### src/rtl/vlsu_req_fragmenter_pkg.sv
// Shared types, widths and mode decode for the VLSU request fragmenter.
package vlsu_req_fragmenter_pkg;

  localparam int unsigned FRAG_ADDR_W = 64;
  localparam int unsigned FRAG_LEN_W  = 16;

  typedef enum logic {IDLE = 1'b0, BUSY = 1'b1} frag_state_e;

  typedef struct packed {
    logic [FRAG_ADDR_W-1:0] addr;
    logic [7:0]             len;
    logic [2:0]             size;
    logic [FRAG_LEN_W+2:0]  bytes;
    logic                   last;
  } frag_req_t;

  function automatic int unsigned max_burst_bytes(input int unsigned bus_bytes,
                                                  input int unsigned max_beats);
    return bus_bytes * max_beats;
  endfunction

  function automatic logic is_incr(input logic [3:0] mode);
    return mode == 4'b0001;
  endfunction

  function automatic logic is_strd(input logic [3:0] mode);
    return mode == 4'b0010;
  endfunction

  function automatic logic is_row2d(input logic [3:0] mode);
    return mode == 4'b0100;
  endfunction

  function automatic logic is_cln2d(input logic [3:0] mode);
    return mode == 4'b1000;
  endfunction

  function automatic logic is_2d(input logic [3:0] mode);
    return is_row2d(mode) || is_cln2d(mode);
  endfunction

endpackage

### src/rtl/vlsu_burst_calc.sv
// Sizes one burst: clips the segment remainder at the max-burst boundary and
// derives the beat count from the bus-lane offset of the start address.
module vlsu_burst_calc
  import vlsu_req_fragmenter_pkg::*;
#(
  parameter int unsigned BUS_BYTES = 16,
  parameter int unsigned MAX_BEATS = 16,
  parameter int unsigned BYTES_W   = 19,
  localparam int unsigned MBB_LG   = $clog2(max_burst_bytes(BUS_BYTES, MAX_BEATS))
) (
  input  logic [MBB_LG-1:0]  addr_lo_i,
  input  logic [BYTES_W-1:0] seg_rem_i,
  output logic [BYTES_W-1:0] bytes_o,
  output logic [7:0]         len_o
);

  localparam int unsigned BUS_LG = $clog2(BUS_BYTES);
  localparam int unsigned SPAN_W = MBB_LG + 1;

  logic [SPAN_W-1:0] room;
  logic [SPAN_W-1:0] span;
  logic [SPAN_W-1:0] beats;

  // Lane offset plus clipped bytes never exceeds the max burst size, so SPAN_W suffices.
  always_comb begin
    room    = SPAN_W'(max_burst_bytes(BUS_BYTES, MAX_BEATS)) - SPAN_W'(addr_lo_i);
    bytes_o = (seg_rem_i < BYTES_W'(room)) ? seg_rem_i : BYTES_W'(room);
    span    = SPAN_W'(addr_lo_i[BUS_LG-1:0]) + SPAN_W'(bytes_o) + SPAN_W'(BUS_BYTES - 1);
    beats   = span >> BUS_LG;
    len_o   = 8'(beats - SPAN_W'(1));
  end

endmodule

### src/rtl/vlsu_req_fragmenter.sv
// Turns one vector memory command into a stream of bus burst requests, one
// per output handshake; bursts never straddle a max-burst-size boundary.
module vlsu_req_fragmenter
  import vlsu_req_fragmenter_pkg::*;
#(
  parameter int unsigned ADDR_W    = FRAG_ADDR_W,
  parameter int unsigned BUS_BYTES = 16,
  parameter int unsigned MAX_BEATS = 16,
  parameter int unsigned LEN_W     = FRAG_LEN_W,
  parameter int unsigned ROW_W     = 16
) (
  input  logic              clk_i,
  input  logic              rst_ni,
  input  logic              cmd_valid_i,
  output logic              cmd_ready_o,
  input  logic [3:0]        cmd_mode_i,
  input  logic [ADDR_W-1:0] cmd_base_i,
  input  logic [ADDR_W-1:0] cmd_stride_i,
  input  logic [1:0]        cmd_eew_i,
  input  logic [LEN_W-1:0]  cmd_vl_i,
  input  logic [ROW_W-1:0]  cmd_rows_i,
  output logic              req_valid_o,
  input  logic              req_ready_i,
  output logic [ADDR_W-1:0] req_addr_o,
  output logic [7:0]        req_len_o,
  output logic [2:0]        req_size_o,
  output logic [LEN_W+2:0]  req_bytes_o,
  output logic              req_last_o
);

  localparam int unsigned BYTES_W = LEN_W + 3;
  localparam int unsigned CNT_W   = LEN_W + ROW_W;
  localparam int unsigned BUS_LG  = $clog2(BUS_BYTES);
  localparam int unsigned MBB_LG  = $clog2(max_burst_bytes(BUS_BYTES, MAX_BEATS));

  frag_state_e        state_q, state_d;
  frag_req_t          req_q, req_d;
  logic               req_valid_q, req_valid_d;
  logic [3:0]         mode_q, mode_d;
  logic [ADDR_W-1:0]  stride_q, stride_d;
  logic [ROW_W-1:0]   rows_q, rows_d;
  logic [ROW_W-1:0]   row_idx_q, row_idx_d;
  logic [CNT_W-1:0]   seg_cnt_q, seg_cnt_d;
  logic [BYTES_W-1:0] seg_len_q, seg_len_d;
  logic [BYTES_W-1:0] seg_rem_q, seg_rem_d;
  logic [ADDR_W-1:0]  cur_addr_q, cur_addr_d;
  logic [ADDR_W-1:0]  seg_addr_q, seg_addr_d;
  logic [ADDR_W-1:0]  col_addr_q, col_addr_d;

  logic               cmd_hs, req_hs, cmd_zero, cmd_legal;
  logic               new_seg, last_row, col_step;
  logic [BYTES_W-1:0] cmd_seg_len, calc_rem, calc_bytes;
  logic [CNT_W-1:0]   cmd_seg_cnt, cnt_after;
  logic [ADDR_W-1:0]  next_seg_addr, calc_addr;
  logic [7:0]         calc_len;
  logic [2:0]         cmd_size;

  assign cmd_ready_o = (state_q == IDLE);
  assign cmd_hs      = cmd_valid_i && cmd_ready_o;
  assign req_hs      = req_valid_q && req_ready_i;
  assign cmd_legal   = is_incr(cmd_mode_i) || is_strd(cmd_mode_i) ||
                       is_row2d(cmd_mode_i) || is_cln2d(cmd_mode_i);
  assign cmd_zero    = !cmd_legal || (cmd_vl_i == '0) ||
                       (is_2d(cmd_mode_i) && (cmd_rows_i == '0));

  always_comb begin
    cmd_seg_len = BYTES_W'(cmd_vl_i) << cmd_eew_i;
    cmd_seg_cnt = CNT_W'(1);
    cmd_size    = 3'(BUS_LG);
    if (is_strd(cmd_mode_i) || is_cln2d(cmd_mode_i)) begin
      cmd_seg_len = BYTES_W'(1) << cmd_eew_i;
      cmd_size    = {1'b0, cmd_eew_i};
    end
    if (is_strd(cmd_mode_i)) begin
      cmd_seg_cnt = CNT_W'(cmd_vl_i);
    end else if (is_row2d(cmd_mode_i)) begin
      cmd_seg_cnt = CNT_W'(cmd_rows_i);
    end else if (is_cln2d(cmd_mode_i)) begin
      cmd_seg_cnt = CNT_W'(cmd_vl_i) * CNT_W'(cmd_rows_i);
    end
  end

  // Column-major walks rows innermost; after the last row the next column starts one element over.
  assign last_row      = (row_idx_q == rows_q - ROW_W'(1));
  assign col_step      = is_cln2d(mode_q) && last_row;
  assign next_seg_addr = col_step ? col_addr_q + ADDR_W'(seg_len_q) : seg_addr_q + stride_q;
  assign new_seg       = (seg_rem_q == '0);
  assign calc_addr     = cmd_hs ? cmd_base_i  : (new_seg ? next_seg_addr : cur_addr_q);
  assign calc_rem      = cmd_hs ? cmd_seg_len : (new_seg ? seg_len_q : seg_rem_q);
  assign cnt_after     = cmd_hs ? cmd_seg_cnt - CNT_W'(1)
                                : (new_seg ? seg_cnt_q - CNT_W'(1) : seg_cnt_q);

  vlsu_burst_calc #(
    .BUS_BYTES (BUS_BYTES),
    .MAX_BEATS (MAX_BEATS),
    .BYTES_W   (BYTES_W)
  ) u_burst_calc (
    .addr_lo_i (calc_addr[MBB_LG-1:0]),
    .seg_rem_i (calc_rem),
    .bytes_o   (calc_bytes),
    .len_o     (calc_len)
  );

  always_comb begin
    state_d     = state_q;
    req_d       = req_q;
    req_valid_d = req_valid_q;
    mode_d      = mode_q;
    stride_d    = stride_q;
    rows_d      = rows_q;
    row_idx_d   = row_idx_q;
    seg_cnt_d   = seg_cnt_q;
    seg_len_d   = seg_len_q;
    seg_rem_d   = seg_rem_q;
    cur_addr_d  = cur_addr_q;
    seg_addr_d  = seg_addr_q;
    col_addr_d  = col_addr_q;

    if (state_q == IDLE) begin
      if (cmd_hs && !cmd_zero) begin
        state_d     = BUSY;
        req_valid_d = 1'b1;
        mode_d      = cmd_mode_i;
        stride_d    = cmd_stride_i;
        rows_d      = cmd_rows_i;
        row_idx_d   = '0;
        seg_len_d   = cmd_seg_len;
        seg_addr_d  = cmd_base_i;
        col_addr_d  = cmd_base_i;
        req_d.size  = cmd_size;
      end
    end else if (req_hs) begin
      if (req_q.last) begin
        state_d     = IDLE;
        req_valid_d = 1'b0;
        req_d       = '0;
      end else if (new_seg) begin
        seg_addr_d = next_seg_addr;
        if (col_step) begin
          col_addr_d = next_seg_addr;
          row_idx_d  = '0;
        end else begin
          row_idx_d  = row_idx_q + ROW_W'(1);
        end
      end
    end

    if ((state_q == IDLE && cmd_hs && !cmd_zero) || (state_q == BUSY && req_hs && !req_q.last)) begin
      req_d.addr  = FRAG_ADDR_W'(calc_addr);
      req_d.len   = calc_len;
      req_d.bytes = (FRAG_LEN_W + 3)'(calc_bytes);
      req_d.last  = (calc_bytes == calc_rem) && (cnt_after == '0);
      cur_addr_d  = calc_addr + ADDR_W'(calc_bytes);
      seg_rem_d   = calc_rem - calc_bytes;
      seg_cnt_d   = cnt_after;
    end
  end

  always_ff @(posedge clk_i or negedge rst_ni) begin
    if (!rst_ni) begin
      state_q     <= IDLE;
      req_q       <= '0;
      req_valid_q <= 1'b0;
      mode_q      <= '0;
      stride_q    <= '0;
      rows_q      <= '0;
      row_idx_q   <= '0;
      seg_cnt_q   <= '0;
      seg_len_q   <= '0;
      seg_rem_q   <= '0;
      cur_addr_q  <= '0;
      seg_addr_q  <= '0;
      col_addr_q  <= '0;
    end else begin
      state_q     <= state_d;
      req_q       <= req_d;
      req_valid_q <= req_valid_d;
      mode_q      <= mode_d;
      stride_q    <= stride_d;
      rows_q      <= rows_d;
      row_idx_q   <= row_idx_d;
      seg_cnt_q   <= seg_cnt_d;
      seg_len_q   <= seg_len_d;
      seg_rem_q   <= seg_rem_d;
      cur_addr_q  <= cur_addr_d;
      seg_addr_q  <= seg_addr_d;
      col_addr_q  <= col_addr_d;
    end
  end

  assign req_valid_o = req_valid_q;
  assign req_addr_o  = ADDR_W'(req_q.addr);
  assign req_len_o   = req_q.len;
  assign req_size_o  = req_q.size;
  assign req_bytes_o = (LEN_W + 3)'(req_q.bytes);
  assign req_last_o  = req_q.last;

endmodule

### config.mk
export PLATFORM = ihp-sg13g2
export DESIGN_NAME = vlsu_req_fragmenter
export DESIGN_NICKNAME = d
export VERILOG_FILES = /design/src/rtl/vlsu_req_fragmenter_pkg.sv /design/src/rtl/vlsu_burst_calc.sv /design/src/rtl/vlsu_req_fragmenter.sv
export SDC_FILE = /design/constraint.sdc
export NUM_CORES = 2
export LEC_CHECK = 0
export ABC_CLOCK_PERIOD_IN_PS = 6800
export BUFFER_PORTS_ARGS = -buffer_cell sg13g2_buf_1
export CELL_PAD_IN_SITES_DETAIL_PLACEMENT = 0
export CELL_PAD_IN_SITES_GLOBAL_PLACEMENT = 1
export CORE_MARGIN = 25
export CORE_UTILIZATION = 46
export CTS_BUF_LIST = sg13g2_buf_4 sg13g2_buf_8
export CTS_CLUSTER_SIZE = 7
export DETAILED_ROUTE_END_ITERATION = 16
export PLACE_DENSITY = 0.77
export SYNTH_ARGS = -nofsm -noshare
export SYNTH_HDL_FRONTEND = slang
export SYNTH_SLANG_ARGS = --single-unit
### constraint.sdc
create_clock -name clk_i -period 6.8 [get_ports clk_i]
set_clock_uncertainty 0.05 [all_clocks]
set_input_delay 0.34 -clock clk_i [delete_from_list [all_inputs] [get_ports clk_i]]
set_output_delay 0.34 -clock clk_i [all_outputs]
set_load 0.02 [all_outputs]
# [Yosys cells after proc, flatten, opt, wreduce, memory -nomap -nowiden]
# Cells that the tools add are included.
# W data, S select, Z words.
[word_totals] register_bits=459 in_bits=170
[classes] add_sub_neg=12 mul=1 n_lt_le_gt_ge=1 eq_ne=12 shift=2 n_mux=45 n_bitwise=1 reduce_logical=35
[ops] operator="$mux W64" n=13
[ops] operator="$mux W95" n=2
[ops] operator="$mux W32" n=5
[ops] operator="$mux W72" n=2
[ops] operator="$add A64 B19 Y64" n=2
[ops] operator="$mux W16" n=6
[ops] operator="$mux W19" n=4
[ops] operator="$add A64 B64 Y64" n=1
[ops] operator="$sub A32 B1 Y32 const B" n=2
[ops] operator="$mux W20" n=2
[ops] operator="$logic_not A16 Y1" n=2
[ops] operator="$logic_not A32 Y1" n=1
[ops] operator="$mul A16 B16 Y32" n=1
[ops] operator="$eq A19 B19 Y1" n=1
[ops] operator="$logic_not A19 Y1" n=1
[ops] operator="$lt A19 B9 Y1" n=1
[ops] operator="$shl A1 B2 Y19 const A" n=1
[ops] operator="$shl A16 B2 Y19" n=1
[ops] operator="$sub A19 B19 Y19" n=1
[ops] operator="$add A16 B1 Y16 const B" n=1
[ops] operator="$eq A16 B16 Y1" n=1
[ops] operator="$sub A16 B1 Y16 const B" n=1
[ops] operator="$logic_and A1 B1 Y1" n=10
[ops] operator="$add A4 B9 Y9" n=1
[ops] operator="other kinds (19)" n=46

# [Longest topological paths before layout]
[logic_depth] ltp_word=13 ltp_mapped=42 mapped_depth_nobuf=27

# [By module]
# From an unflattened synthesis, not the netlist that was laid out.
[unflattened] cells_unflattened=6312 area_unflattened_um2=81497.7
[by_module_without_submodules] mod="vlsu_req_fragmenter" instances=1 cells_each=6154 area_each_um2=79761.3 seq_area_each_um2=22485.9
[by_module_without_submodules] mod="vlsu_burst_calc" instances=1 cells_each=158 area_each_um2=1736.4 seq_area_each_um2=0.0

# [Worst setup path after synthesis]
# Ideal clock, no wire load.
[synth_path] path_type="reg-to-reg" from="register rows_q[1]" to="register cur_addr_q[63]" setup_ns=0.128 t_arrival_ns=4.761 t_required_ns=6.622 setup_slack_ns=1.861 stages_incl_launch_ff=41 n_path_buf=14 period_less_slack_ns=4.939 cell_sequence="dfrbpq_1 -> buf_2 -> nor4_1 -> buf_2 -> nand4_1 -> buf_4 -> nor3_1 -> mux2_1 -> buf_1 -> or4_1 -> nor4_1 -> buf_8 -> mux2_1 -> a21o_1 -> buf_4 -> a221oi_1 -> buf_4 -> and3_1 -> [5 not listed] -> a21oi_2 -> nor2_1 -> buf_8 -> mux2_1 -> a221oi_1 -> a21o_1 -> buf_2 -> or4_1 -> nand2b_1 -> or2_1 -> buf_4 -> a221oi_1 -> buf_2 -> and4_1 -> buf_2 -> nand4_1 -> xor2_1 -> o21ai_1"
[synth_via] elab_chain_len=10
[synth_lines] element="start: declaration" line_no="vlsu_req_fragmenter.sv:41" rtl="logic [ROW_W-1:0] rows_q, rows_d;"
[synth_lines] element="start signal: assignment" line_no="vlsu_req_fragmenter.sv:180" rtl="rows_q <= rows_d;"
[synth_lines] element="$sub A16 B1 Y16 (*)" line_no="vlsu_req_fragmenter.sv:84" rtl="assign last_row = (row_idx_q == rows_q - ROW_W'(1));"
[synth_lines] element="$eq A16 B16 Y1 (*)" line_no="vlsu_req_fragmenter.sv:84"
[synth_lines] element="$logic_and A1 B1 Y1 (*)" line_no="vlsu_req_fragmenter.sv:85" rtl="assign col_step = is_cln2d(mode_q) && last_row;"
[synth_lines] element="$mux W64 (*)" line_no="vlsu_req_fragmenter.sv:86" rtl="assign next_seg_addr = col_step ? col_addr_q + ADDR_W'(seg_len_q) : seg_addr_q + stride_q;"
[synth_lines] element="$mux W64 (*) (2 in a row)" line_no="vlsu_req_fragmenter.sv:88" rtl="assign calc_addr = cmd_hs ? cmd_base_i : (new_seg ? next_seg_addr : cur_addr_q);"
[synth_lines] element="$sub A9 B8 Y9" line_no="vlsu_burst_calc.sv:26" rtl="room = SPAN_W'(max_burst_bytes(BUS_BYTES, MAX_BEATS)) - SPAN_W'(addr_lo_i);"
[synth_lines] element="$lt A19 B9 Y1" line_no="vlsu_burst_calc.sv:27" rtl="bytes_o = (seg_rem_i < BYTES_W'(room)) ? seg_rem_i : BYTES_W'(room);"
[synth_lines] element="$mux W19" line_no="vlsu_burst_calc.sv:27"
[synth_lines] element="$add A64 B19 Y64 (*)" line_no="vlsu_req_fragmenter.sv:153" rtl="cur_addr_d = calc_addr + ADDR_W'(calc_bytes);"
[synth_lines] element="end signal: assignment" line_no="vlsu_req_fragmenter.sv:185" rtl="cur_addr_q <= cur_addr_d;"
[synth_lines] element="end: declaration" line_no="vlsu_req_fragmenter.sv:46" rtl="logic [ADDR_W-1:0] cur_addr_q, cur_addr_d;"
# Mark *: on every way between the ends. The rest lies on a longest branch, timed or not.
# A chain may end at the register's enable or synchronous reset.

# [Worst setup path after layout]
[layout_path] from="register seg_len_q[0]" to="register cur_addr_q[63]"
[layout_via] elab_chain_len=8 word_cells_on_any_way=10
[layout_lines] element="start: declaration" line_no="vlsu_req_fragmenter.sv:44" rtl="logic [BYTES_W-1:0] seg_len_q, seg_len_d;"
[layout_lines] element="start signal: assignment" line_no="vlsu_req_fragmenter.sv:183" rtl="seg_len_q <= seg_len_d;"
[layout_lines] element="$add A64 B19 Y64" line_no="vlsu_req_fragmenter.sv:86"
[layout_lines] element="$mux W64" line_no="vlsu_req_fragmenter.sv:86"
[layout_lines] element="$mux W64 (2 in a row)" line_no="vlsu_req_fragmenter.sv:88"
[layout_lines] element="$sub A9 B8 Y9" line_no="vlsu_burst_calc.sv:26"
[layout_lines] element="$lt A19 B9 Y1" line_no="vlsu_burst_calc.sv:27"
[layout_lines] element="$mux W19" line_no="vlsu_burst_calc.sv:27"
[layout_lines] element="$add A64 B19 Y64 (*)" line_no="vlsu_req_fragmenter.sv:153"
# Marked as above.

==> flow_summary.toml <==
[sta]
finalCritPeriodShare = 0.884
hold_viol_final = 0
setup_violations = 0
fin_crit_ns = 6.01
slew_violations = 0
rsz0062_at_grt = "no"
drv_fanout = 1
tightest_slew_ns = 0.748
fin_setup_tns_ns = 0
relSlewSlack = 0.702
fmax_ghz = 0.166
hold_slack_ns = 0.0657

[cells_and_area]
diodes = 0
drive_gt1_frac = 0.0163
syn_to_final_growth_pct = 0.530
final_nets = 6430
final_cell_mix = "773 x nand2_1, 714 x buf_1, 600 x o21ai_1, 540 x xnor2_1, 454 x nor2_1"
layout_commonest_cell = "nand2_1"
fin_area_mm2 = 0.0812

[drt]
drc = 0
drt_iter0_drc = 2704
vias = 42300
avgViaCountPerCell = 6.76
ant_nets = 0
totalWireLength_mm = 195
routedWlPerCell_um = 31.1
first_pass_iters = 5

[clock_network]
numCtsBuffers = 81
cts_sinks = 446
cts_tree = "built"
clk_pin_slew_ns = 0.04
htree_levels = 4
postCtsSetupBuffers = 0
clock_latency_ns = 0.38
cts_hold_buf = 2
cts_buffer_depth = 3
cts_resized = 0
clock-root-buffer = "buf_8"

[power]
powerDensity_mw_per_mm2 = 137
p_total_mw = 11.1
pwr-share-comb = 0.484
swShare = 0.377
clkPwrFrac = 0.144
p_leak_nw = 6090
power.share.sequential = 0.372
switchingPower_mw = 4.20
p_int_mw = 6.94
vdd_ir_drop_max_v = 0.0113

[die]
floorplan.rows = 110
start_util = 0.464
die_height_um = 469
pin_count = 267
die-area_mm2 = 0.220
core_area_mm2 = 0.174
die_w_um = 469
nWellTaps = 0

[synth]
synth_top_area_frac = 0.271
syn_inst = 6250
yosys.cell_types.count = 38
ys_warn_count = 1
ys_seq_elements = 446
synth-seq-area-share = 0.271
yosys.area.top_type = "dfrbpq_1"
synth_top_flop_cell = "dfrbpq_1"
postSynthAreaPerCell_um2 = 12.9
synth_area_leaders = "dfrbpq_1 27%, xnor2_1 9.7%, nand2_1 7.0%"
syn_area_mm2 = 0.0807

[min_path]
hold_class = "in2reg"

[placement]
gp_congestion = 0.518
port_buffers = 256
dpl_cell_area_mm2 = 0.0790
place_hpwl_mm = 162

[flow_run]
max_cap_viol_count = 0

[global_route]
grt_max_degree = 17
first_global_vias = 40600
overflow = 0
grt_pass1_wl_mm = 290
grt_util_all_layers = 0.110
antenna_found_initial = 0

[status]
status = "finished, violations left"
violations = "fanout limit"

[worst_setup_path]
worstSetupPathType = "reg2reg"
cp.arrival_ns = 6.21
worst-path-buf-inv = 1
critPathLaunchType = "register"
critPathTopFamily = "simple AND/OR/NAND/NOR gates"
slowest_stage = "o21ai_1"
cp_max_fo = 8
critPathMaxStageDelay_ns = 0.41
cp-end-kind = "register"
crit_required_ns = 7.00
-- area by class of cell --
| type | instances | area, um2 |
|---|---|---|
| fill | 10800 | 92700 |
| multi-input combinational | 4778 | 50700 |
| sequential | 446 | 21800 |
| timing repair buffer | 728 | 5410 |
| clock buffer | 81 | 1910 |
| inverter | 215 | 1170 |
| tie | 10 | 72.6 |
| clock inverter | 1 | 7.26 |
-- power by group through the flow --
| stage | clock network [mW] | logic, mW | registers, mW |
|---|---|---|---|
| floorplan | 0 | 4.32 | 4.17 |
| detailed placement | 0 | 5.33 | 4.18 |
| global route | 1.71 | 5.98 | 4.17 |
| CTS | 1.61 | 5.35 | 4.14 |
| finish | 1.61 | 5.40 | 4.14 |
| global placement | 0 | 5.27 | 4.17 |
-- logic make-up after synthesis --
kind of cell,synth area share
AO/OA/AOI/OAI,0.176
XOR/XNOR,0.141
buffers and inverters,0.101
flip-flops,0.271
multiplexers,0.0699
other,0.0000899
AND/OR/NAND/NOR,0.241
-- synth_stat cells (all sizes together), types with 22 or more instances --
cell and number:
buf 810, a21o 138, and2 150, nor3 112, dfrbpq 446, nor2b 80, a221oi 98, xor2 245
mux2 290, or4 22, xnor2 540, nand2b 84, and3 58, nand4 98, or3 39, nand3 158
inv 215, nor2 454, o21ai 600, a21oi 429, or2 122, nand2 779, nand3b 26, nor4 67
a22oi 158
-- registers in the layout, summed over array words and instances (netlist names), 19 cells and up --
signal,count
seg_len_q,19
col_addr_q,64
req_addr_o,64
seg_rem_q,19
cur_addr_q,64
seg_cnt_q,32
seg_addr_q,64
stride_q,64
-- worst paths after layout --
| kind | start | endpoint | slack (ns) | cells past startpoint |
|---|---|---|---|---|
| max | seg_len_q[0] | cur_addr_q[63] | 0.79 | 28 |
| min | cmd_stride_i[24] | stride_q[24] | 0.07 | 3 |
| max reg2reg | seg_len_q[0] | cur_addr_q[63] | 0.79 | 28 |
| min reg2reg | req_addr_o[7] | req_addr_o[7] | 0.23 | 2 |
| max in group asynchronous | rst_ni | rows_q[3] | 4.83 | 9 |
| min in group asynchronous | rst_ni | stride_q[58] | 0.35 | 2 |
-- metrics by stage --
stage          utilization  std cells  worst slack [ns]
4_1_cts              0.466       6247             0.905
3_3_place_gp         0.454       6163              1.06
2_1_floorplan            -       6259              1.86
5_1_grt              0.467       6259             0.352
3_5_place_dp         0.454       6163             0.928
6_report             0.467       6259             0.788
-- worst reg2reg max path, delay by kind of cell, from the launching register on --
family,cells,stage delay [ns]
AOI/OAI and AO/OA,12,2.19
xor gates and xnor gates,2,0.25
and+or+nand+nor,13,2.88
buffers and inverters,1,0.24
DFF,1,0.24
-- per-layer routing --
layer / track usage / wire [um] / vias to the layer above
Metal5: 0 / 85 / -
Metal4: 0.00348 / 8880 / 14
Metal3: 0.172 / 84000 / 1195
Metal2: 0.276 / 102000 / 19800
Metal1: - / - / 21300
No activity file was read; power rests on OpenSTA's default activity.
